`src/rtl/r2sdf_butterfly_stage.sv`:
```
// Radix-2 SDF decimation-in-frequency butterfly stage: pairs x[n] with x[n+D] through a
// D-entry feedback delay line and emits D sums (twiddle 0) followed by D differences (twiddle n).
module r2sdf_butterfly_stage #(
  parameter int DATA_WIDTH = 16,
  parameter int DELAY_LOG2 = 3
) (
  input  logic                    sys_clk_i,
  input  logic                    sys_rst_i,
  input  logic                    in_valid_i,
  input  logic                    in_sop_i,
  input  logic [DATA_WIDTH-1:0]   in_real_i,
  input  logic [DATA_WIDTH-1:0]   in_imag_i,
  output logic                    out_valid_o,
  output logic                    out_sop_o,
  output logic [DATA_WIDTH:0]     out_real_o,
  output logic [DATA_WIDTH:0]     out_imag_o,
  output logic [DELAY_LOG2-1:0]   out_twiddle_idx_o
);

  localparam int D  = 1 << DELAY_LOG2;
  localparam int CW = DELAY_LOG2 + 1;
  localparam int OW = DATA_WIDTH + 1;

  logic [CW-1:0]         cnt_reg, cnt_next, cnt_eff;
  logic                  primed_reg, primed_next, primed_eff;
  logic                  sop_accept, mid_sop, phase, emit, last_half;
  logic [DELAY_LOG2-1:0] addr;

  logic signed [OW-1:0]  b_re, b_im, a_re, a_im;
  logic signed [OW-1:0]  sum_re, sum_im, diff_re, diff_im;
  logic [2*OW-1:0]       rd_data, wr_data;
  logic [2*OW-1:0]       mem [D];

  logic                  out_valid_reg, out_valid_next;
  logic                  out_sop_reg, out_sop_next;
  logic [OW-1:0]         out_real_reg, out_real_next;
  logic [OW-1:0]         out_imag_reg, out_imag_next;
  logic [DELAY_LOG2-1:0] out_idx_reg, out_idx_next;

  always_comb begin
    sop_accept = in_valid_i && in_sop_i;
    mid_sop    = sop_accept && (cnt_reg != '0);
    cnt_eff    = sop_accept ? '0 : cnt_reg;
    phase      = cnt_eff[CW-1];
    addr       = cnt_eff[DELAY_LOG2-1:0];
    last_half  = phase && (addr == DELAY_LOG2'(D - 1));
    // an abandoned block leaves the delay line holding raw samples, not differences
    primed_eff = primed_reg && !mid_sop;

    rd_data = mem[addr];
    a_re    = rd_data[2*OW-1:OW];
    a_im    = rd_data[OW-1:0];
    b_re    = {in_real_i[DATA_WIDTH-1], in_real_i};
    b_im    = {in_imag_i[DATA_WIDTH-1], in_imag_i};
    sum_re  = a_re + b_re;
    sum_im  = a_im + b_im;
    diff_re = a_re - b_re;
    diff_im = a_im - b_im;
    wr_data = phase ? {diff_re, diff_im} : {b_re, b_im};
    emit    = in_valid_i && (phase || primed_eff);
  end

  always_comb begin
    cnt_next       = cnt_reg;
    primed_next    = primed_reg;
    out_valid_next = emit;
    out_sop_next   = in_valid_i && phase && (addr == '0);
    out_real_next  = out_real_reg;
    out_imag_next  = out_imag_reg;
    out_idx_next   = out_idx_reg;
    if (in_valid_i) begin
      cnt_next = cnt_eff + CW'(1);
      if (mid_sop)
        primed_next = 1'b0;
      if (last_half)
        primed_next = 1'b1;
    end
    if (emit) begin
      out_real_next = phase ? sum_re : a_re;
      out_imag_next = phase ? sum_im : a_im;
      out_idx_next  = phase ? '0 : addr;
    end
  end

  always_ff @(posedge sys_clk_i or posedge sys_rst_i) begin
    if (sys_rst_i) begin
      cnt_reg       <= '0;
      primed_reg    <= 1'b0;
      out_valid_reg <= 1'b0;
      out_sop_reg   <= 1'b0;
      out_real_reg  <= '0;
      out_imag_reg  <= '0;
      out_idx_reg   <= '0;
    end else begin
      cnt_reg       <= cnt_next;
      primed_reg    <= primed_next;
      out_valid_reg <= out_valid_next;
      out_sop_reg   <= out_sop_next;
      out_real_reg  <= out_real_next;
      out_imag_reg  <= out_imag_next;
      out_idx_reg   <= out_idx_next;
    end
  end

  // Delay line: read-before-write at the same address within one cycle.
  generate
    for (genvar gi = 0; gi < D; gi++) begin : g_delay
      always_ff @(posedge sys_clk_i) begin
        if (in_valid_i && (addr == DELAY_LOG2'(gi)))
          mem[gi] <= wr_data;
      end
    end
  endgenerate

  assign out_valid_o       = out_valid_reg;
  assign out_sop_o         = out_sop_reg;
  assign out_real_o        = out_real_reg;
  assign out_imag_o        = out_imag_reg;
  assign out_twiddle_idx_o = out_idx_reg;

endmodule

```
`config.mk`:
```
export PLATFORM = asap7
export DESIGN_NAME = r2sdf_butterfly_stage
export DESIGN_NICKNAME = d
export VERILOG_FILES = /design/src/rtl/r2sdf_butterfly_stage.sv
export SDC_FILE = /design/constraint.sdc
export NUM_CORES = 1
export LEC_CHECK = 0
export ABC_AREA = 1
export BUFFER_PORTS_ARGS = -buffer_cell BUFx4_ASAP7_75t_R
export CAP_MARGIN = 20
export CORE_MARGIN = 1
export CORE_UTILIZATION = 58
export CORNER = BC
export DETAILED_ROUTE_END_ITERATION = 12
export GPL_ROUTABILITY_DRIVEN = 0
export GPL_TIMING_DRIVEN = 0
export HOLD_SLACK_MARGIN = 6.0
export PLACE_DENSITY = 0.8
export SYNTH_ARGS = -nofsm -noshare
export SYNTH_HDL_FRONTEND = slang
export SYNTH_SLANG_ARGS = --single-unit
export TNS_END_PERCENT = 5
```
`constraint.sdc`:
```
# times in ps, capacitances in fF
create_clock -name sys_clk_i -period 390 [get_ports sys_clk_i]
set_clock_uncertainty 5 [all_clocks]
set_input_delay 78 -clock sys_clk_i [delete_from_list [all_inputs] [get_ports sys_clk_i]]
set_output_delay 78 -clock sys_clk_i [all_outputs]
set_load 5 [all_outputs]
```
==> run metrics, run 1 <==
Reg clk slew, reported paths between 15 and 20 ps; DRC 0; area grow syn2layout 10.5%; floorplan row count 94; register-to-register setup slack -15 ps; Final HPWL DP 9270 µm; worst skew pair latency around 73 ps; WL M4 around 2200 µm; WL/cell 3.18 µm; CTS H-tree depth 1; Syn. warnings 1; Initial Utilization 0.583; DR vias between 30000 and 40000; WP data arrival 459 ps; commonest cells after routing, fill and taps aside 502 x INVx1, 479 x NOR2x1, 445 x AOI21x1, 391 x OAI21x1, 293 x NAND2x1; vias per cell between 8 and 9; failing checks setup timing; layout cell share with drive strength beyond 1 0.227; # diodes 0; Min Hold Slack 25.3 ps; vias in the first global route 25400; First-pass DRT Iterations 4; Final period util 1.04; area of the mapped netlist 376 µm²; RSZ-0062 raised after global routing true; worst setup path class reg2reg; status finished with violations; Port Buf Inserts 62; most common cell after layout, fill and taps aside INVx1; GR Util All Layers 0.187; final setup violating endpoints 185; Max Root-Sink Buffers 3; Starting DRT DRC Count 420; Critical Path Source Type flip-flop; Yosys reg bits around 320; CP endpoint kind flip-flop; worst slack at placement -76.7 ps; Post-synth top flop DFFHQNx1; Max Freq 2.47 GHz; first-pass GRT wire length between 15000 and 20000 µm; Netlist cell types 37; clk sinks 316; CTS tree built; worst path required time approximately 440 ps; Pins Over Slew Limit 0; total power 10.5 mW; syn avg cell area 0.114 µm²; most flop-heavy register mem; Die Ht 27.5 µm; max cap viols 0; total wire length approximately 12000 µm; CTS Hold Bufs 0; Final Hold Fails 0; antenna-violating nets left 0; number of CTS-inserted buffers 18; final worst setup slack -14.6 ps; M2 WL 3560 µm; Layout Nets between 3000 and 4000; full die area 754 µm²; Root Buffer BUFx8; Synth Instances approximately 3300; Worst slew margin 0.717; asr flop ratio synth 0.139; number of flip-flops in the largest register 272; P_leak 250 nW; largest net degree at the start of global routing 26; Slew @ Worst Pin about 91 ps; Die W about 27 µm; critical path peak fanout 10; area of the core 646 µm²; I/O pin count 75; fin crit period 405 ps; Worst VDD drop 9.47 mV; sequential share of the synthesized area 0.255; GR Overflow Total 0; Pwr per Cell Area 25200 mW/mm²; M3 routed WL 5590 µm; Hold WC Path Type in2async
## path summary, 6_finish.rpt
check,from,end,cells after the start
worst max-delay path,cnt_reg[0],mem[1][23],18
worst min-delay path,sys_rst_i,out_imag_o[0],2
worst max register to register,cnt_reg[0],mem[1][23],18
worst min register to register,out_real_o[6],out_real_o[6],1
max in group asynchronous,sys_rst_i,out_imag_o[9],4
min in group sys_clk_i,out_real_o[6],out_real_o[6],1
## where the power goes
group / leakage [nW] / internal (mW) / switching, mW
Clock: 7.85 / 0.555 / 0.479
Combinational: 197 / 2.58 / 4.15
Sequential: 45.6 / 2.32 / 0.391
## layer usage
layer / track usage / up-vias
M2: 0.406 / 16200
M5: 0.0496 / 42
M3: 0.370 / 2925
M6: 0.00401 / 2
M7: 0 / -
M4: 0.0859 / 386
M1: - / 10800
## final cells by class
cell class / instances / area [µm²]
plain buffers: 203 / 22.2
well taps: 236 / 6.88
clock inverters: 4 / 0.846
fillers: 3489 / 230
inverters: 523 / 23.3
repair buffers: 162 / 16.9
multi-input cells: 2253 / 240
tie cells: 44 / 1.92
flip-flops and latches: 316 / 96.0
clock buffers: 28 / 7.63
## stage by stage
| step | TNS (ps) | util | area (µm²) | instances |
|---|---|---|---|---|
| 3_5_place_dp | -14857 | 0.608 | 393 | 3639 |
| 5_1_grt | -2560 | 0.644 | 416 | 3769 |
| 2_1_floorplan | -1102 | - | 379 | 3339 |
| 6_report | -1012 | 0.644 | 416 | 3769 |
| 4_1_cts | -145 | 0.637 | 411 | 3733 |
| 3_3_place_gp | -14362 | 0.608 | 392 | 3637 |
## repair_timing
item                                    CTS  global route
pin swaps                                37            40
setup buffers                            62            36
resized for setup                        69            36
endpoints found under the setup margin  278           251
## cells by family (layout without fill, tap and decap cells)
| logic type | count (synthesis) | in the layout | synth area share |
|---|---|---|---|
| simple gates | 1092 | 1092 | 0.275 |
| fa+ha+maj | 25 | 25 | 0.00950 |
| flops | 316 | 316 | 0.255 |
| other cells | 1 | 44 | 0.000116 |
| xor+xnor | 41 | 41 | 0.0176 |
| compound gates | 1095 | 1095 | 0.330 |
| buf+inv | 726 | 920 | 0.112 |
## cell usage after synthesis, types with 5 or more instances
| cell | number | area (µm²) |
|---|---|---|
| OAI22x1 | 12 | 1.75 |
| BUFx4f | 24 | 2.80 |
| INVx1 | 515 | 22.5 |
| AO21x1 | 139 | 12.2 |
| BUFx12f | 6 | 1.57 |
| DFFASRHQNx1 | 44 | 16.7 |
| OR2x2 | 6 | 0.525 |
| BUFx5 | 5 | 0.583 |
| XOR2x2 | 38 | 6.09 |
| NAND3x1 | 47 | 7.54 |
| AND3x1 | 9 | 0.787 |
| AND2x2 | 148 | 12.9 |
| INVx2 | 6 | 0.350 |
| AOI21x1 | 445 | 51.9 |
| BUFx6f | 19 | 2.77 |
| NOR2x1 | 495 | 43.3 |
| BUFx3 | 35 | 3.06 |
| NAND2x1 | 314 | 27.5 |
| BUFx2 | 112 | 8.16 |
| OA21x2 | 80 | 8.16 |
| OAI21x1 | 391 | 45.6 |
| NOR3x1 | 23 | 3.69 |
| DFFHQNx1 | 272 | 79.3 |
| NOR2x2 | 10 | 1.46 |
| NAND2x2 | 39 | 5.69 |
| AOI211x1 | 17 | 2.97 |
| MAJx2 | 21 | 2.76 |
## worst max-delay path, cell delays in order (launching register included)
cell	delay (ps)
DFFASRHQNx1	43
BUFx6f	17
INVx1	21
BUFx2	41
OAI21x1	10
INVx1	9
AOI21x1	8
NAND2x1	24
AOI21x1	21
FAx1	26
INVx1	15
AOI21x1	14
OAI21x1	15
OAI21x1	21
XOR2x2	25
AO21x1	17
BUFx6f	17
NAND2x2	12
OA21x2	16
No activity file was read; power rests on OpenSTA's default activity.
==> run 2: changes to the inputs <==
- ABC_CLOCK_PERIOD_IN_PS: default -> 358
- CORE_UTILIZATION: 58 -> 30
- PLACE_DENSITY: 0.8 -> default
- clock period: 390 -> 358 ps (I/O delays scaled with it)
==> run 2 against run 1 <==
Register-to-register slack worse by 39 ps; sequential share of layout area fell by 0.15 points; sequential power rose by 9.2%; the run still ends with setup timing unresolved.
==> run metrics, run 2 (synthesized netlist as in run 1, its figures left out) <==
status finished with violations; failing checks setup timing; total wire length 13100 µm (+9.5%); Root Buffer BUFx8; largest net degree at the start of global routing 25 (-3.8%); CP endpoint kind flip-flop; # diodes 0 (unchanged); final worst setup slack -53.5 ps (-38.9 ps); max cap viols 0 (unchanged); CTS H-tree depth 1 (unchanged); Initial Utilization 0.303 (-0.280); I/O pin count 75 (unchanged); Top Family by Delay on Critical Path compound AO/OA/AOI/OAI gates; Seq pwr share 0.260 (about the same); clk sinks 316 (unchanged); sw frac 0.484 (+0.00488); Max Freq 2.43 GHz (-1.7%); worst slack at placement -112 ps (-35.0 ps); Hold WC Path Type in2async; WP data arrival 463 ps (+4 ps); area of the core 0.00124 mm² (+92%); Finished Core Util 0.337 (-0.307); worst path required time 410 ps (-35 ps); worst r2r src cnt_reg[0]; Starting DRT DRC Count 359 (-15%); Die W 37.4 µm (+36%); Worst slew margin 0.690 (-0.0268); GR Util All Layers 0.110 (-0.0769); commonest cells after routing, fill and taps aside 502 x INVx1, 480 x NOR2x1, 445 x AOI21x1, 391 x OAI21x1, 290 x NAND2x1; R2R cell count 17 (-1); Max Root-Sink Buffers 3 (unchanged); Critical Path Source Type flip-flop; Layout Nets 3562 (+0.028%); Worst R2R End mem[4][12]; most common cell after layout, fill and taps aside INVx1; final setup violating endpoints 268 (+45%); Internal 5.85 mW (+7.4%); Switch Pwr 5.50 mW (+9.6%); number of flip-flops in the largest register 272 (unchanged); layout cell share with drive strength beyond 1 0.228 (+0.00107); Logic pwr share 0.647 (+0.005); total power 11.4 mW (+8.5%); CP endpoint mem[4][12]; register-to-register setup slack -53 ps (-39 ps); fin area 419 µm² (+0.67%); antenna-violating nets left 0 (unchanged); worst setup path class reg2reg; Pins Over Slew Limit 0 (unchanged); Final HPWL DP 10300 µm (+12%); CP Cell Sequence BUFx6f > AOI21x1 > BUFx3 > BUFx4f > NOR2x1 > OAI21x1 > AOI21x1 > NOR2x2 > XOR2x2 > NAND2x2 > NOR2x1 > INVx1 > AOI21x1 > OAI21x1 > NAND2x1 > AOI21x1 > AOI21x1; crit path max-delay cell type DFFASRHQNx1; DRC 0 (unchanged); RSZ-0062 raised after global routing true; Die Ht 37.4 µm (+36%); P_leak 252 nW (+0.67%); critical path peak fanout 10 (unchanged); Min Hold Slack 18.6 ps (-6.67 ps); First-pass DRT Iterations 5 (+1); WP depth 17 (-1); floorplan row count 130 (+38%); vias in the first global route 24700 (-2.7%); CTS tree built; most flop-heavy register mem; Final period util 1.15 (+0.112); CP peak stage delay 43 ps (about the same); Clk pwr share 0.093 (-0.006); Reg clk slew, reported paths 15 ps (about the same); area grow syn2layout 11.3%; worst skew pair latency 75 ps (+2 ps); full die area 0.00140 mm² (+86%); WL/cell 3.40 µm (+6.9%); Slew @ Worst Pin 99.1 ps (+8.59 ps); vias per cell 7.92 (-1.8%); Pwr per Cell Area 27100 mW/mm² (+7.7%); # placed instances 3729 (+2.5%); Worst VDD drop 6.71 mV (-29%); number of CTS-inserted buffers 19 (+1); CP startpoint cnt_reg[0]; final std cells w/o fill 3860 (+2.4%); GR Overflow Total 0 (unchanged); fin crit period 411 ps (+6.88 ps); Port Buf Inserts 62 (unchanged); Worst Path Buf+Inv 4 (-2); first-pass GRT wire length 17800 µm (+6.6%); CP dominant cell by count AOI21x1; Final Hold Fails 0 (unchanged); CTS Hold Bufs 0 (unchanged); setup TNS -9268 ps (-8256 ps); DR vias 30600 (+0.56%); placed inst area 395 µm² (+0.71%)
run 2: changes by cell type in the layout (fill, tap and decap cells not counted), sizes merged:
cell / before / now
INV: 525 / 528
BUF: 393 / 392
CKINVDC: 2 / 1
run 2: layer usage:
| metal | up-vias | wire length [µm] | track usage |
|---|---|---|---|
| M5 | 10 | 389 | 0.0222 |
| M4 | 282 | 1600 | 0.0350 |
| M3 | 2187 | 6270 | 0.222 |
| M6 | 6 | 4 | 0 |
| M1 | 10800 | - | - |
| M2 | 17300 | 4860 | 0.254 |
| M7 | - | 19 | 0 |
run 2: worst reg2reg max path: cells and delay by family, from the launching register on:
family	cells	stage delay, ps
AOI/OAI and AO/OA	7	134
xor gates and xnor gates	1	39
buffers and inverters	4	91
DFF	1	43
and+or+nand+nor	5	83
run 2: timing repair:
action / 4_1_cts / 5_1_grt
pin swaps: 59 / 55
endpoints found under the hold margin: 0 / 0
endpoints found under the setup margin: 301 / 285
gates resized for setup: 113 / 38
setup buffers: 57 / 41
run 2: how the worst min path moves through the flow:
stage,cells after the start,endpoint,startpoint
after floorplan,1,out_imag_o[1],out_imag_o[1]
after global routing,2,out_real_o[14],sys_rst_i
after detailed placement,1,out_real_o[1],out_real_o[1]
after CTS,2,out_real_o[14],sys_rst_i
final,2,out_real_o[14],sys_rst_i
after global placement,1,out_real_o[6],out_real_o[6]
run 2: power by group through the flow:
stage,Sequential (mW),Clock [mW],Combinational [mW]
3_5_place_dp,3.00,0,6.88
5_1_grt,2.99,1.09,7.58
3_3_place_gp,3.00,0,6.85
6_report,2.96,1.05,7.35
4_1_cts,2.95,1.05,7.12
2_1_floorplan,2.95,0,5.88
run 2: final cells by class:
class / instances / area [µm²]
Clock inverter: 6 / 0.729
Sequential cell: 316 / 96.0
Buffer: 203 / 23.2
Clock buffer: 27 / 6.69
Timing Repair Buffer: 162 / 16.8
Tie cell: 44 / 1.92
Tap cell: 326 / 9.51
Inverter: 523 / 23.3
Multi-Input combinational cell: 2253 / 240
Fill cell: 6028 / 823
==> run 3: changes to the inputs <==
--- a/config.mk
+++ b/config.mk
@@ -7,4 +7,2 @@
 export LEC_CHECK = 0
-export ABC_AREA = 1
-export ABC_CLOCK_PERIOD_IN_PS = 358
 export BUFFER_PORTS_ARGS = -buffer_cell BUFx4_ASAP7_75t_R
--- a/constraint.sdc
+++ b/constraint.sdc
@@ -5,2 +5,2 @@
 set_output_delay 71.6 -clock sys_clk_i [all_outputs]
-set_load 5 [all_outputs]
+set_load 10 [all_outputs]
==> run 3 against run 2 <==
The run still ends with setup timing unresolved; fmax down 3.0%; die area down 17%; first-iteration DRC count up 44%; count of clock-buffer cells in the layout down 2; critical path type unchanged; largest power group unchanged; synthesized area down 18%.
==> run metrics, run 3 <==
Final period util 1.18 (+0.0356); Pwr per Cell Area 28600 mW/mm² (+5.6%); area of the mapped netlist 309 µm² (-18%); # diodes 0 (unchanged); GR Util All Layers 0.104 (-0.00601); Final Hold Fails 0 (unchanged); Root Buffer BUFx8; CTS tree built; worst setup path class reg2reg; vias in the first global route 21000 (-15%); largest net degree at the start of global routing 25 (unchanged); CTS H-tree depth 1 (unchanged); # placed instances 2830 (-24%); final setup violating endpoints 243 (-9.3%); area leader, netlist DFFHQNx1; WP data arrival 481 ps (+18 ps); worst path required time 415 ps (+5 ps); number of CTS-inserted buffers 19 (unchanged); Max Freq 2.36 GHz (-3.0%); Synth top area share 0.257 (+0.0459); Worst slew margin 0.730 (+0.0401); worst skew pair latency 74 ps (about the same); area of the core 0.00102 mm² (-18%); Slew @ Worst Pin 86.3 ps (-12.8 ps); Post-synth top flop DFFHQNx1; Initial Utilization 0.303 (about the same); total wire length 10400 µm (-21%); Synth Instances 2428 (-26%); Finished Core Util 0.337 (+0.000383); CP Cell Sequence BUFx6f > INVx8 > BUFx12f > BUFx12f > OAI21x1 > AO221x2 > AO21x1 > INVx2 > FAx1 > INVx1 > MAJx2 > MAJx2 > OR4x1 > BUFx3 > AO21x1 > AOI21x1 > OA31x2 > OA21x2; Die Ht 34.1 µm (-8.9%); M3 routed WL 4980 µm (-21%); First-pass DRT Iterations 7 (+2); WL M4 1200 µm (-25%); Seq pwr share 0.299 (+0.039); Top Metal Used M7; Logic pwr share 0.594 (-0.053); Area contributors post-synth DFFHQNx1 26%, NAND2x1 8.2%, OA21x2 6.8%; M2 WL 3960 µm (-18%); floorplan row count 118 (-9.2%); fin area 344 µm² (-18%); antenna-violating nets left 0 (unchanged); status finished with violations; failing checks setup timing; CTS Hold Bufs 0 (unchanged); Yosys reg bits 316 (unchanged); layout cell share with drive strength beyond 1 0.405 (+0.177); top-count cell post-synth NAND2x1; fin crit period 424 ps (+12.7 ps); sequential share of the synthesized area 0.311 (+0.0556); Port Buf Inserts 61 (-1.6%); Netlist cell types 51 (+38%); Hold WC Path Type in2async; DRC 0 (unchanged); Reg clk slew, reported paths 17 ps (about the same); max cap viols 0 (unchanged); Pins Over Slew Limit 0 (unchanged); Max Root-Sink Buffers 3 (unchanged); Syn. warnings 1 (unchanged); sw frac 0.405 (-0.0796); area grow syn2layout 11.5%; syn avg cell area 0.127 µm² (+11%); crit path max-delay cell type DFFASRHQNx1; number of flip-flops in the largest register 272 (unchanged); clk sinks 316 (unchanged); Final HPWL DP 7440 µm (-28%); GR Overflow Total 0 (unchanged); RSZ-0062 raised after global routing true; full die area 0.00116 mm² (-17%); P_leak 222 nW (-12%); critical path peak fanout 8 (-2); Commonest cells post-synth 288 x NAND2x1, 272 x DFFHQNx1, 205 x OA21x2; Filler cells 4804 (-20%); most common cell after layout, fill and taps aside NAND2x1; first-pass GRT wire length 14300 µm (-19%); DR vias 25300 (-17%); worst slack at placement -142 ps (-30.0 ps); CP peak stage delay 51 ps (+8 ps); Starting DRT DRC Count 517 (+44%); asr flop ratio synth 0.139 (unchanged); vias per cell 8.67 (+9.5%); Layout Nets 2651 (-26%); final std cells w/o fill 2919 (-24%); footprint of the multi-input gates 193 µm² (-20%); Critical Path Source Type flip-flop; Die W 34.1 µm (-8.9%); placed inst area 327 µm² (-17%); most flop-heavy register mem; WL/cell 3.57 µm (+4.8%); final worst setup slack -66.2 ps (-12.7 ps); Min Hold Slack 13.0 ps (-5.63 ps); Storage cell area 96.0 µm² (unchanged); Worst VDD drop 11.6 mV (+72%); I/O pin count 75 (unchanged); commonest cells after routing, fill and taps aside 287 x NAND2x1, 272 x DFFHQNx1, 205 x OA21x2, 190 x AO21x1, 159 x AND2x2; CP endpoint kind flip-flop; Switch Pwr 3.99 mW (-27%); Clk pwr share 0.107 (+0.014); Internal 5.87 mW (+0.29%)
==> run 3: cell count changes in the layout (fill, tap and decap cells not counted), sizes merged, moves of 59 or more <==
cell   before  now
OAI21     391   64
OA211       2   63
OR4         0   72
OR2         6   65
OR3         0   81
XNOR2       0   82
INV       528  142
OA21       80  205
AOI21     445   38
NAND2     353  290
NOR2      505   79
AND3        9   69
==> run 3: worst max-delay path: cells and delay by family (launching register included) <==
kind            cells  cell delay, ps
simple gates        1              32
flops               1              51
compound gates      7             144
buf+inv             7              96
fa+ha+maj           3              63
==> run 3: routing by layer <==
layer | vias to the layer above | track usage
M1 | 8852 | -
M2 | 14500 | 0.249
M3 | 1784 | 0.210
M4 | 161 | 0.0272
M5 | 8 | 0.0168
M6 | 2 | 0
M7 | - | 0
==> run 3: final cells by class <==
| class | count | area share |
|---|---|---|
| well taps | 296 | 0.0251 |
| inverters | 135 | 0.0177 |
| flip-flops and latches | 316 | 0.279 |
| clock buffers | 25 | 0.0191 |
| tie cells | 44 | 0.00559 |
| plain buffers | 197 | 0.0545 |
| multi-input cells | 1779 | 0.560 |
| clock inverters | 8 | 0.00301 |
| repair buffers | 119 | 0.0359 |
==> run 3: worst paths after layout <==
check,from,to,slack [ps],cells after the start
min in group sys_clk_i,in_sop_i,cnt_reg[1],19,3
min reg2reg,mem[3][24],mem[3][24],30,1
min,sys_rst_i,out_real_o[16],13,2
max,cnt_reg[0],mem[4][14],-66,18
max in group asynchronous,sys_rst_i,cnt_reg[3],283,3
max reg2reg,cnt_reg[0],mem[4][14],-66,18
==> run 3: repair_timing <==
item	in CTS	in global routing
setup endpoints to repair	270	259
setup buffers	46	9
cloned	1	0
resized for setup	115	33
pin swaps	56	76
==> run 3: per-stage QoR <==
| stage | setup TNS [ps] | total power [mW] |
|---|---|---|
| floorplan | -7528 | 7.70 |
| global route | -12196 | 10.1 |
| global placement | -28017 | 8.50 |
| detailed placement | -27453 | 8.51 |
| CTS | -8161 | 9.75 |
| finish | -10586 | 9.86 |
==> run 3: cell families after synthesis <==
family                     share of synthesized area
adders and majority gates                     0.0171
DFF                                            0.311
xor gates and xnor gates                      0.0463
buffers and inverters                         0.0681
other                                       0.000142
and+or+nand+nor                                0.269
AOI/OAI and AO/OA                              0.289
==> run 3: power by group through the flow <==
stage | combinational, mW | sequential (mW) | clock, mW
finish | 5.86 | 2.95 | 1.06
global route | 6.04 | 2.98 | 1.09
CTS | 5.75 | 2.94 | 1.06
detailed placement | 5.52 | 2.99 | 0
global placement | 5.51 | 2.99 | 0
floorplan | 4.75 | 2.94 | 0
